## src/rtl/fir_coef_loader_if.sv

```systemverilog
// Reload and config AXI-Stream channels toward the FIR compiler.
// The master side is the loader; the slave side is the FIR core.
interface fir_coef_loader_if #(
   parameter int W = 24
);
   logic         m_axis_reload_tvalid;
   logic         m_axis_reload_tready;
   logic         m_axis_reload_tlast;
   logic [W-1:0] m_axis_reload_tdata;
   logic         m_axis_config_tvalid;
   logic         m_axis_config_tready;
   logic [7:0]   m_axis_config_tdata;

   modport master (
      output m_axis_reload_tvalid,
      input  m_axis_reload_tready,
      output m_axis_reload_tlast,
      output m_axis_reload_tdata,
      output m_axis_config_tvalid,
      input  m_axis_config_tready,
      output m_axis_config_tdata
   );

   modport slave (
      input  m_axis_reload_tvalid,
      output m_axis_reload_tready,
      input  m_axis_reload_tlast,
      input  m_axis_reload_tdata,
      input  m_axis_config_tvalid,
      output m_axis_config_tready,
      input  m_axis_config_tdata
   );
endinterface

```

## src/rtl/fir_coef_loader.sv

```systemverilog
// Coefficient buffer that streams a full tap set into a FIR reload
// port, then commits it with a single config packet.
module fir_coef_loader #(
   parameter int C_RELOAD_TDATA_WIDTH = 24,
   parameter int C_NUM_TAPS           = 63,
   parameter int C_ADDR_WIDTH         = 6
) (
   input  logic                            aclk,
   input  logic                            areset,
   input  logic                            cfg_we,
   input  logic [C_ADDR_WIDTH-1:0]         cfg_addr,
   input  logic [C_RELOAD_TDATA_WIDTH-1:0] cfg_wdata,
   input  logic                            start,
   fir_coef_loader_if.master               axis,
   output logic                            busy,
   output logic                            done,
   output logic                            err
);

   typedef enum logic [1:0] {
      IDLE,
      RELOAD,
      CONFIG,
      DONE
   } state_t;

   localparam logic [C_ADDR_WIDTH-1:0] LAST =
      C_ADDR_WIDTH'(C_NUM_TAPS - 1);

   state_t state;
   state_t state_nx;

   logic [C_ADDR_WIDTH-1:0]         idx;
   logic [C_ADDR_WIDTH-1:0]         idx_nx;
   logic [C_RELOAD_TDATA_WIDTH-1:0] mem [C_NUM_TAPS];

   logic addr_ok;
   logic wr_en;
   logic err_nx;

   assign addr_ok = 32'(cfg_addr) < 32'(C_NUM_TAPS);

   // Reset wins over writes; the buffer itself is never cleared.
   assign wr_en = cfg_we && addr_ok && (state == IDLE) && !areset;

   assign err_nx = (cfg_we && ((state != IDLE) || !addr_ok)) ||
                   (start && (state != IDLE));

   // Coefficient storage, written only while idle.
   always_ff @(posedge aclk) begin
      if (wr_en) begin
         mem[cfg_addr] <= cfg_wdata;
      end
   end

   // State, stream index and registered error pulse.
   always_ff @(posedge aclk) begin
      if (areset) begin
         state <= IDLE;
         idx   <= '0;
         err   <= 1'b0;
      end else begin
         state <= state_nx;
         idx   <= idx_nx;
         err   <= err_nx;
      end
   end

   // Next state and Moore outputs; tdata is zero whenever tvalid is low.
   always_comb begin
      state_nx                  = state;
      idx_nx                    = idx;
      busy                      = 1'b1;
      done                      = 1'b0;
      axis.m_axis_reload_tvalid = 1'b0;
      axis.m_axis_reload_tlast  = 1'b0;
      axis.m_axis_reload_tdata  = '0;
      axis.m_axis_config_tvalid = 1'b0;
      axis.m_axis_config_tdata  = 8'h00;
      unique case (state)
         IDLE: begin
            busy = 1'b0;
            if (start) begin
               state_nx = RELOAD;
               idx_nx   = '0;
            end
         end
         RELOAD: begin
            axis.m_axis_reload_tvalid = 1'b1;
            axis.m_axis_reload_tdata  = mem[idx];
            axis.m_axis_reload_tlast  = (idx == LAST);
            if (axis.m_axis_reload_tready) begin
               if (idx == LAST) begin
                  state_nx = CONFIG;
                  idx_nx   = '0;
               end else begin
                  idx_nx = idx + C_ADDR_WIDTH'(1);
               end
            end
         end
         CONFIG: begin
            axis.m_axis_config_tvalid = 1'b1;
            if (axis.m_axis_config_tready) begin
               state_nx = DONE;
            end
         end
         DONE: begin
            done     = 1'b1;
            state_nx = IDLE;
         end
         default: begin
            state_nx = IDLE;
         end
      endcase
   end

endmodule

```

## src/flat_wrapper.sv

```systemverilog
// flat-port wrapper written by rule: the top's interface ports become plain ports
module fir_coef_loader_flat 
#(
   parameter int C_RELOAD_TDATA_WIDTH = 24,
   parameter int C_NUM_TAPS           = 63,
   parameter int C_ADDR_WIDTH         = 6
)
  (aclk, areset, cfg_we, cfg_addr, cfg_wdata, start, busy, done, err, axis_m_axis_reload_tvalid, axis_m_axis_reload_tready, axis_m_axis_reload_tlast, axis_m_axis_reload_tdata, axis_m_axis_config_tvalid, axis_m_axis_config_tready, axis_m_axis_config_tdata);
  fir_coef_loader_if #(.W((24))) axis_i ();
  input  logic aclk;
  input  logic areset;
  input  logic cfg_we;
  input  logic [C_ADDR_WIDTH-1:0] cfg_addr;
  input  logic [C_RELOAD_TDATA_WIDTH-1:0] cfg_wdata;
  input  logic start;
  output logic busy;
  output logic done;
  output logic err;
  output wire logic [$bits(axis_i.m_axis_reload_tvalid)-1:0] axis_m_axis_reload_tvalid;
  input wire logic [$bits(axis_i.m_axis_reload_tready)-1:0] axis_m_axis_reload_tready;
  output wire logic [$bits(axis_i.m_axis_reload_tlast)-1:0] axis_m_axis_reload_tlast;
  output wire logic [$bits(axis_i.m_axis_reload_tdata)-1:0] axis_m_axis_reload_tdata;
  output wire logic [$bits(axis_i.m_axis_config_tvalid)-1:0] axis_m_axis_config_tvalid;
  input wire logic [$bits(axis_i.m_axis_config_tready)-1:0] axis_m_axis_config_tready;
  output wire logic [$bits(axis_i.m_axis_config_tdata)-1:0] axis_m_axis_config_tdata;
  assign axis_m_axis_reload_tvalid = axis_i.m_axis_reload_tvalid;
  assign axis_i.m_axis_reload_tready = axis_m_axis_reload_tready;
  assign axis_m_axis_reload_tlast = axis_i.m_axis_reload_tlast;
  assign axis_m_axis_reload_tdata = axis_i.m_axis_reload_tdata;
  assign axis_m_axis_config_tvalid = axis_i.m_axis_config_tvalid;
  assign axis_i.m_axis_config_tready = axis_m_axis_config_tready;
  assign axis_m_axis_config_tdata = axis_i.m_axis_config_tdata;
  fir_coef_loader #(.C_RELOAD_TDATA_WIDTH(C_RELOAD_TDATA_WIDTH), .C_NUM_TAPS(C_NUM_TAPS), .C_ADDR_WIDTH(C_ADDR_WIDTH)) u_core (.aclk(aclk), .areset(areset), .cfg_we(cfg_we), .cfg_addr(cfg_addr), .cfg_wdata(cfg_wdata), .start(start), .axis(axis_i), .busy(busy), .done(done), .err(err));
endmodule
```

## config.mk

```make
export PLATFORM = ihp-sg13g2
export DESIGN_NAME = fir_coef_loader_flat
export DESIGN_NICKNAME = d
export VERILOG_FILES = /design/src/rtl/fir_coef_loader_if.sv /design/src/rtl/fir_coef_loader.sv /design/src/flat_wrapper.sv
export SDC_FILE = /design/constraint.sdc
export NUM_CORES = 1
export LEC_CHECK = 0
export BUFFER_PORTS_ARGS = -buffer_cell sg13g2_buf_2
export CORE_UTILIZATION = 55
export DETAILED_ROUTE_END_ITERATION = 12
export PLACE_DENSITY_LB_ADDON = 0.2
export SKIP_CTS_REPAIR_TIMING = 1
export SLEW_MARGIN = 20
export SYNTH_ARGS = -nofsm -noshare
export SYNTH_HDL_FRONTEND = slang
export SYNTH_SLANG_ARGS = --single-unit
```

## constraint.sdc

```tcl
create_clock -name aclk -period 2.5 [get_ports aclk]
set_input_delay 0.5 -clock aclk [delete_from_list [all_inputs] [get_ports aclk]]
set_output_delay 0.5 -clock aclk [all_outputs]
set_load 0.005 [all_outputs]
```

# Word-level counts from Yosys, hierarchy flattened
# Memories as Yosys holds them, arrays and structs flattened. A register that Yosys moved wholly into a read port is not among the register bits.
# Cells that the tools add are included.
[word_totals] output_inout_bits=38 mem_bits_rw=1512 memories=1 input_bits=36 reg_bits=9 elab_cells=47
[memory_table] memory="u_core.mem" words=63 width=24 read_ports=1 rd_clocked_by_memory_dff=1 wr=1 line_no="fir_coef_loader.sv:35" text="logic [C_RELOAD_TDATA_WIDTH-1:0] mem [C_NUM_TAPS];"
[classes] reduce_logical=14 muxes=19 n_eq_ne=8 order_cmp=1 addsub=1
[op_table] op="$mux 6" n=5
[op_table] op="$mux 24" n=1
[op_table] op="$pmux 6 s2" n=1
[op_table] op="$mux 2" n=4
[op_table] op="$pmux 2 s4" n=1
[op_table] op="$mux 1" n=7
[op_table] op="$add 6x1->6 const B" n=1
[op_table] op="$eq 6x6->1 const B" n=1
[op_table] op="$lt 6x6->1 const B" n=1
[op_table] op="$ne 2x2->1 const B" n=3
[op_table] op="$logic_and 1x1->1" n=5
[op_table] op="$eq 2x2->1 const B" n=2
[op_table] op="$reduce_and 4->1" n=1
[op_table] op="$reduce_bool 2->1" n=2
[op_table] op="$reduce_and 3->1" n=1
[op_table] op="$eq 2x1->1 const B" n=1
[op_table] op="$logic_not 1->1" n=2
[op_table] op="$logic_not 2->1" n=1
[op_table] op="$logic_or 1x1->1" n=2
[op_table] op="$ne 2x1->1 const B" n=1

# Logic depth before layout (Yosys ltp)
# Gate-level depths: netlist of the first run.
[logic_depth] ltp_word=6 depth_mapped=10 depth_no_buf=7

# Worst setup path after synthesis of the first run
# No wires, ideal clock.
[synth_path] path_type="register to output" from="reg (tool-made name)" to="out axis_m_axis_reload_tdata[14]" setup_slack_ps=695 t_required_ps=2000 path_stages_with_launch=9 n_path_buf=4 arrival_ps=1305 path_cell_list="dfrbpq_1 buf_8 buf_4 buf_4 buf_4 mux4_1 mux4_1 a22oi_1 nand2_1"
[synth_rtl] item="end: declaration" line_no="flat_wrapper.sv:22" text="output wire logic [$bits(axis_i.m_axis_reload_tdata)-1:0] axis_m_axis_reload_tdata;"

==> results of run 1 <==
layout make-up:
class | count | area, um2
tie cells | 1535 | 11100
clock inverters | 1 | 5.44
inverters | 14 | 83.5
repair buffers | 933 | 11700
flip-flops and latches | 1527 | 74800
clock buffers | 241 | 10900
fillers | 10100 | 80900
multi-input cells | 2522 | 49000
Yosys cell counts:
cell	number
mux2_1	1570
dfrbpq_1	1527
mux4_1	400
buf_1	213
buf_8	142
buf_4	101
nor2_1	83
nand2_1	77
o21ai_1	70
buf_2	55
nand2b_1	55
a22oi_1	48
a21oi_1	47
nand3_1	33
nor2b_1	30
buf_16	27
nand2_2	22
and2_1	21
nand4_1	15
a221oi_1	13
inv_1	13
nor2_2	12
nor3_1	8
a21o_1	6
nand3b_1	4
or2_1	3
and3_1	1
and3_2	1
inv_2	1
nor4_1	1
or3_1	1
or4_1	1
tiehi	1
tielo	1
cell usage in the layout, fill, tap and decap left out, drive strengths merged, types with 2 or more instances in the layout:
master and n:
a21o 6, a21oi 47, a221oi 13, a22oi 48, and2 21, and3 2
buf 1174, dfrbpq 1527, inv 15, mux2 1570, mux4 400, nand2 99
nand2b 55, nand3 33, nand3b 4, nand4 15, nor2 95, nor2b 30
nor3 8, o21ai 70, or2 3, tiehi 1527, tielo 8
report_power, final:
part,internal (W),switching [W]
combinational,0.00156,0.00126
clock,0.0140,0.00735
sequential,0.0353,0.000567
total,0.0508,0.00917
worst paths after layout:
kind	from	end	slack (ns)	cells after the start
max	flop	axis_m_axis_reload_tdata[21]	-0.21	11
min	cfg_we	u_core.err$_SDFF_PP0_	0.26	3
max reg2reg	u_core.state[0]$_SDFFE_PP0P_	u_core.mem[56][17]$_DFFE_PP_	0.47	8
min reg2reg	u_core.mem[58][22]$_DFFE_PP_	u_core.mem[58][22]$_DFFE_PP_	0.31	1
routing by layer:
| metal | part of all wire | GRT usage | vias up |
|---|---|---|---|
| Metal2 | 0.51 | 0.281 | 19800 |
| Metal1 | - | - | 21300 |
| Metal5 | 0.00073 | 0 | - |
| Metal3 | 0.47 | 0.211 | 551 |
| Metal4 | 0.016 | 0.00136 | 21 |
per-stage QoR:
step                      setup TNS [ns]   util  total power [W]  hold WS, ns
after floorplan                        0      -           0.0379        0.297
after global placement            -0.275  0.601           0.0386        0.306
after detailed placement          -0.192  0.601           0.0387        0.308
after CTS                         -12.08  0.647           0.0598        0.143
after global routing               -6.67  0.661           0.0612        0.157
final                              -1.88  0.661           0.0600        0.257
logic make-up after synthesis:
kind of cell           Yosys count
muxes                         1970
DFF                           1527
buffers and inverters          552
and+or+nand+nor                368
AOI/OAI and AO/OA              184
other                            2
critical path: stages, from the launching register on:
cell      delay, ns
dfrbpq_2       0.22
buf_16         0.10
buf_1          0.08
buf_8          0.08
buf_16         0.08
buf_8          0.10
buf_4          0.14
mux4_1         0.23
mux4_1         0.19
nand4_1        0.11
nand4_1        0.28
buf_2          0.15
sequential cells by signal, summed over array words and instances (netlist names), named ones only:
register,count
u_core.mem,1512
u_core.idx,6
u_core.state,2
u_core.err,1
==> results.toml, run 1 <==
[yosys]
synth_compound_area_frac = 0.0140
synth-seq-cells = 1527
synthMuxAreaShare = 0.332
synth_xor_area_frac = 0
yosysTopAreaCellShare = 0.568
avgSynthCellArea_um2 = 28.6
syn_area_um2 = 132000
synth_comb_area_leader = "multiplexers"
synth_cell_types = 34
syn_inst = 4603
synth.top_cells.by_area = "dfrbpq_1 57%, mux2_1 22%, mux4_1 12%"
synth_warnings = 1
yosysTopAreaCell = "dfrbpq_1"
yosys.area_share.simple = 0.0241
yosysSeqAreaShare = 0.568

[worst_setup_path]
critPathLaunchType = "flop"
cp.arrival_ns = 2.21
worstSetupPathType = "reg -> out"
cp-end-kind = "primary output"
crit_fanout = 8
cp.required_ns = 2.00

[floorplan]
ios = 74
tapCellCount = 0
die_h_um = 524
die_x_um = 524
start_util = 0.552
coreArea_um2 = 239000
row_count = 129
die-area_um2 = 275000

[drt]
wl_metal4_mm = 4.18
antenna_left = 0
via_per_inst = 6.16
wl_metal3_mm = 125
wl_per_cell_um = 39.3
first_pass_iters = 5
via_count = 41700
drt-initial-drc-count = 1930
route.detailed.drc = 0
routed_wl_mm = 266
metal2Wirelength_mm = 137

[run_status]
status = "complete, but fails checks"
violations = "fanout limit, setup timing"

[cells_and_area]
instances_no_fill = 6773
drive_gt1_frac = 0.126
area_delta_synth_final_pct = 19.7
diodes = 0
final_area_um2 = 158000
layout.nets = 6809

[pwr]
p_leak_nw = 6300
pwr_density_cell_nw_per_um2 = 381
peakVddDrop_uv = 15800

[timing]
worst_slack_ns = -0.208
relSlewSlack = 0.796
grt_setup_unrepaired = "yes"
finalCritPeriodShare = 1.08
skew_ns = 0.0108
fmax_mhz = 369
setup_viol = 18
hold_violations = 0
drv_fanout = 1
fin_crit_ns = 2.71
worst_pin_slew_ns = 0.511
report.final.slew_viol_count = 0

[placement]
dpl.hpwl_mm = 201
place.gp.congestion = 0.470
preCtsSetupSlack_ns = -0.0807
io_buffers = 65
dpl_cell_area_um2 = 143000
dp.cells = 6472

[grt]
grt_max_degree = 17
grt_pass1_wl_mm = 380
antenna_found_initial = 4
first_global_vias = 45400
grt_use_total = 0.122
grt_overflow_total = 0

[flow_run]
drv_cap = 0

[clocking]
cts.sinks = 1527
cts.clk_slew.worst_paths_ns = 0.02
cts_root_buf = "buf_16"
htreeDepth = 5
numCtsBuffers = 240
clk_latency_ns = 0.44
tritoncts = "built"
clk_path_buf_depth = 4

[hold_path]
hold_path_class = "in -> reg"
Note: power is estimated with default switching activity, not from simulation.
==> run 2: changes to the inputs <==
- SKIP_CTS_REPAIR_TIMING: 1 -> not set
- clock period: 2.5 -> 2.4 ns (I/O delays scaled with it)
==> run 2 against run 1 <==
The run still ends with fanout limit, setup timing unresolved. Hold slack got worse by 0.018 ns. Critical path type unchanged. Clock-buffer cell count unchanged. Largest cell class unchanged. Critical endpoint is now axis_m_axis_reload_tdata[20]. Flip-flop and latch count unchanged.
==> results.toml, run 2 (synthesis gave the netlist of run 1 again) <==
[grt]
first_global_vias = 45200
antenna_found_initial = 3
grt_pass1_wl_mm = 377
grt_use_total = 0.121
grt_overflow_total = 0
grt_max_degree = 17

[worst_setup_path]
path_common_cell = "buf_16"
cp_slowest_cell = "o21ai_1"
max_stage_delay_ns = 0.27
critPathLaunchType = "flop"
path_cells = "buf_16 -> buf_16 -> buf_16 -> buf_4 -> mux4_1 -> mux4_1 -> o21ai_1 -> a21oi_1 -> buf_4 -> buf_8"
cp-end-kind = "primary output"
worstSetupPathType = "reg -> out"
crit_fanout = 8
path_buf_inv = 6
cp.arrival_ns = 2.16
cpLargestDelayFamily = "buffers and inverters"
cp.required_ns = 1.92

[drt]
antenna_left = 0
metal2Wirelength_mm = 135
wl_per_cell_um = 38.7
wl_metal4_mm = 4.48
drt-initial-drc-count = 1935
wl_metal3_mm = 124
route.detailed.drc = 0
via_count = 41700
via_per_inst = 6.12
first_pass_iters = 5
routed_wl_mm = 263

[run_status]
violations = "fanout limit, setup timing"
status = "complete, but fails checks"

[placement]
io_buffers = 65
place.gp.congestion = 0.473
dp.cells = 6493
dpl.hpwl_mm = 198

[timing]
skew_ns = 0.00920
grt_setup_unrepaired = "yes"
fmax_mhz = 379
drv_fanout = 1
setup_viol = 23
worst_slack_ns = -0.239
hold_violations = 0
worst_pin_slew_ns = 0.414
relSlewSlack = 0.835
report.final.slew_viol_count = 0
finalCritPeriodShare = 1.10
fin_crit_ns = 2.64

[floorplan]
die_h_um = 524
coreArea_um2 = 239000
start_util = 0.552
row_count = 129
die-area_um2 = 275000
die_x_um = 524
tapCellCount = 0
ios = 74

[clocking]
tritoncts = "built"
clk_latency_ns = 0.44
htreeDepth = 5
cts.clk_slew.worst_paths_ns = 0.03
cts_root_buf = "buf_16"
cts.sinks = 1527
clk_path_buf_depth = 4
hold_buffers = 0
numCtsBuffers = 240

[flow_run]
drv_cap = 0

[hold_path]
hold_path_class = "in -> reg"

[cells_and_area]
top_register = "u_core.mem"
instances_no_fill = 6805
final_common_cell = "mux2_1"
reg_top3 = "u_core.mem: 1512 flops, u_core.idx: 6 flops, u_core.state: 2 flops"
layout_common_cells = "1562 x mux2_1, 1527 x tiehi, 1523 x dfrbpq_1"
layout.nets = 6841
fin_util = 0.662
diodes = 0
fillers = 10200
largest_reg_flops = 1512
area_delta_synth_final_pct = 19.9
drive_gt1_frac = 0.128

[pwr]
peakVddDrop_uv = 8300
p_leak_nw = 6270
pwr_density_cell_nw_per_um2 = 395
total_power_w = 0.0624
[run 2: cell count changes in the layout (fill, tap and decap cells not counted), moves of 2 or more]
cell / delta
buf_1: +13
nand2b_1: +2
buf_8: +10
nor2_2: -3
buf_4: +20
nand2b_2: -2
buf_2: -7
buf_16: -4
nor2_1: +3
[run 2: where the power goes]
group | switching, W | internal (W)
clock | 0.00764 | 0.0146
combinational | 0.00130 | 0.00158
sequential | 0.000577 | 0.0367
total | 0.00952 | 0.0529
[run 2: path summary, 6_finish.rpt]
check                               startpoint                      endpoint  slack (ns)  cells past startpoint
setup / recovery                          flop  axis_m_axis_reload_tdata[20]       -0.24                     10
hold / removal                          cfg_we         u_core.err$_SDFF_PP0_        0.24                      3
setup reg to reg  u_core.state[0]$_SDFFE_PP0P_   u_core.mem[7][19]$_DFFE_PP_        0.35                      9
hold reg to reg   u_core.mem[17][15]$_DFFE_PP_  u_core.mem[17][15]$_DFFE_PP_        0.31                      1
[run 2: cell type report]
cell class | instances | area [um2] | area share
Sequential cell | 1527 | 74800 | 0.473
Timing Repair Buffer | 965 | 12100 | 0.0765
Tie cell | 1535 | 11100 | 0.0705
Clock buffer | 241 | 10900 | 0.0692
Clock inverter | 1 | 5.44 | 0.0000344
Inverter | 14 | 85.3 | 0.000540
Multi-Input combinational cell | 2522 | 48900 | 0.310
[run 2: what timing repair did]
item	CTS	global route
setup endpoints to repair	24	24
pin swaps	42	45
setup buffers	35	43
resized for setup	232	94
[run 2: metrics by stage]
stage	hold slack [ns]	TNS (ns)	instance area, um2	setup slack [ns]
2_1_floorplan	0.297	0	143000	0.615
3_3_place_gp	0.306	-0.541	144000	-0.162
3_5_place_dp	0.308	-0.383	144000	-0.132
4_1_cts	0.134	-6.77	157000	-0.391
5_1_grt	0.152	-8.70	158000	-0.443
6_report	0.239	-3.19	158000	-0.239
[run 2: worst register-to-register path, stage delays in order, from the launching register on]
cell and delay [ns]:
dfrbpq_2 0.23, nor2_2 0.16, nand3b_1 0.11, buf_1 0.21
nor2_2 0.13, nand4_1 0.19, buf_2 0.18, nor2_2 0.31
buf_4 0.24, mux2_1 0.17
[run 2: layer usage]
metal   global-route usage  part of all wire  vias to the layer above
Metal1                   -                 -                    21400
Metal2               0.277              0.51                    19700
Metal3               0.210              0.47                      566
Metal4             0.00118             0.017                       17
Metal5            0.000111           0.00064                        -
==> run 3: changes to the inputs <==
- CORE_MARGIN: not set -> 25
==> run 3 against run 2 <==
The run still ends with fanout limit, setup timing unresolved. Total power is 0.11% higher. Maximum frequency is 2.7% lower. Flip-flop and latch count stayed put. Critical path depth is 1 higher. Clock-buffer cell count stayed put. Wire length is 4.6% higher. Largest power group unchanged. Combinational power is 2% higher. Clock power hardly changed. Hold slack better by 0.024 ns.
==> results.toml, run 3 (synthesis gave the netlist of run 1 again) <==
[drt]
metal2Wirelength_mm = 140
routed_wl_mm = 276
wl_metal4_mm = 5.14
drt-initial-drc-count = 2076
route.detailed.drc = 0
wl_metal3_mm = 130
wl_per_cell_um = 40.3
via_count = 42500
via_per_inst = 6.20
topRoutingLayerUsed = "Metal5"
antenna_left = 0
first_pass_iters = 5

[grt]
first_global_vias = 45900
antenna_found_initial = 4
grt_pass1_wl_mm = 392
grt_max_degree = 17
grt_use_total = 0.120
grt_overflow_total = 0

[worst_setup_path]
cp.required_ns = 1.92
worstReg2RegEnd = "u_core.mem[46][7]$_DFFE_PP_"
cp.arrival_ns = 2.23
critPathLaunchType = "flop"
reg2reg_slack_ns = 0.20
cp-end-kind = "primary output"
crit_fanout = 8
rr_worst_depth = 8
worstSetupPathType = "reg -> out"
regToRegStartpoint = "u_core.state[0]$_SDFFE_PP0P_"

[cells_and_area]
diodes = 0
layout_common_cells = "1562 x mux2_1, 1527 x tiehi, 1524 x dfrbpq_1"
fillers = 9948
final_common_cell = "mux2_1"
seqCellArea_um2 = 74800
top_register = "u_core.mem"
multi_input_area_um2 = 48900
reg_top3 = "u_core.mem: 1512 flops, u_core.idx: 6 flops, u_core.state: 2 flops"
drive_gt1_frac = 0.129
area_delta_synth_final_pct = 21.2
instances_no_fill = 6843
layout.nets = 6879
largest_reg_flops = 1512

[timing]
relSlewSlack = 0.807
timing.hold.ws_ns = 0.263
fmax_mhz = 369
drv_fanout = 1
skew_ns = 0.00988
worst_slack_ns = -0.312
grt_setup_unrepaired = "yes"
fin_crit_ns = 2.71
report.final.slew_viol_count = 0
hold_violations = 0
worst_pin_slew_ns = 0.485
setup_viol = 24
finalCritPeriodShare = 1.13

[hold_path]
hp-start = "cfg_we"
hold_path_class = "in -> reg"
hold_end = "u_core.err$_SDFF_PP0_"
hold_path_depth = 3

[floorplan]
die_x_um = 539
coreArea_um2 = 238000
start_util = 0.553
die_h_um = 539
ios = 74
die-area_um2 = 291000
row_count = 129
tapCellCount = 0

[clocking]
clk_latency_ns = 0.45
numCtsBuffers = 240
cts_root_buf = "buf_16"
htreeDepth = 5
cts.clk_slew.worst_paths_ns = 0.03
tritoncts = "built"
clk_path_buf_depth = 4
cts.sinks = 1527

[pwr]
peakVddDrop_uv = 7770
p_leak_nw = 6240
pwr_density_cell_nw_per_um2 = 392

[run_status]
violations = "fanout limit, setup timing"
status = "complete, but fails checks"

[placement]
place.gp.congestion = 0.489
dpl.hpwl_mm = 206
io_buffers = 65
dp.cells = 6510

[flow_run]
drv_cap = 0
==> run 3: how the worst max path moves through the flow <==
stage | to | slack, ns
6_report | axis_m_axis_reload_tdata[13] | -0.31
5_1_grt | axis_m_axis_reload_tdata[11] | -0.58
4_1_cts | axis_m_axis_reload_tdata[11] | -0.44
3_5_place_dp | axis_m_axis_reload_tdata[7] | -0.17
3_3_place_gp | axis_m_axis_reload_tdata[11] | -0.22
2_1_floorplan | axis_m_axis_reload_tdata[14] | 0.61
==> run 3: critical path, stage by stage, from the launching register on <==
cell,delay [ns]
dfrbpq_2,0.23
buf_16,0.10
buf_16,0.06
buf_16,0.07
buf_16,0.07
buf_16,0.08
buf_16,0.07
mux4_1,0.22
mux4_1,0.32
a22oi_1,0.27
nand2_2,0.16
buf_2,0.12
==> run 3: through the flow <==
stage / utilization / total power, W / instance area [um2] / setup slack (ns) / TNS, ns
6_report: 0.670 / 0.0625 / 160000 / -0.312 / -4.99
5_1_grt: 0.670 / 0.0638 / 160000 / -0.575 / -10.20
4_1_cts: 0.666 / 0.0624 / 159000 / -0.436 / -6.63
3_5_place_dp: 0.604 / 0.0403 / 144000 / -0.172 / -0.515
3_3_place_gp: 0.604 / 0.0402 / 144000 / -0.218 / -0.618
2_1_floorplan: - / 0.0395 / 143000 / 0.615 / 0
==> run 3: cell type report <==
type                       count  area share
timing repair buffer        1003      0.0858
inverter                      14    0.000500
sequential                  1527       0.469
multi-input combinational   2522       0.307
clock buffer                 241      0.0685
tie                         1535      0.0698
clock inverter                 1   0.0000341
==> run 3: report_power, final <==
part,internal [W],switching [W]
clock,0.0146,0.00765
combinational,0.00159,0.00134
sequential,0.0367,0.000588
total,0.0529,0.00957
==> run 3: what timing repair did <==
item / in CTS / in global routing
resized for setup: 377 / 73
setup buffers: 67 / 39
hold buffers: 0 / 0
endpoints found under the setup margin: 24 / 24
hold endpoints to repair: 0 / 0
pin swaps: 70 / 40
==> run 3: per-layer routing <==
metal	vias up	GRT usage
Metal5	-	0.0000580
Metal4	21	0.00143
Metal3	637	0.208
Metal2	20300	0.276
Metal1	21500	-
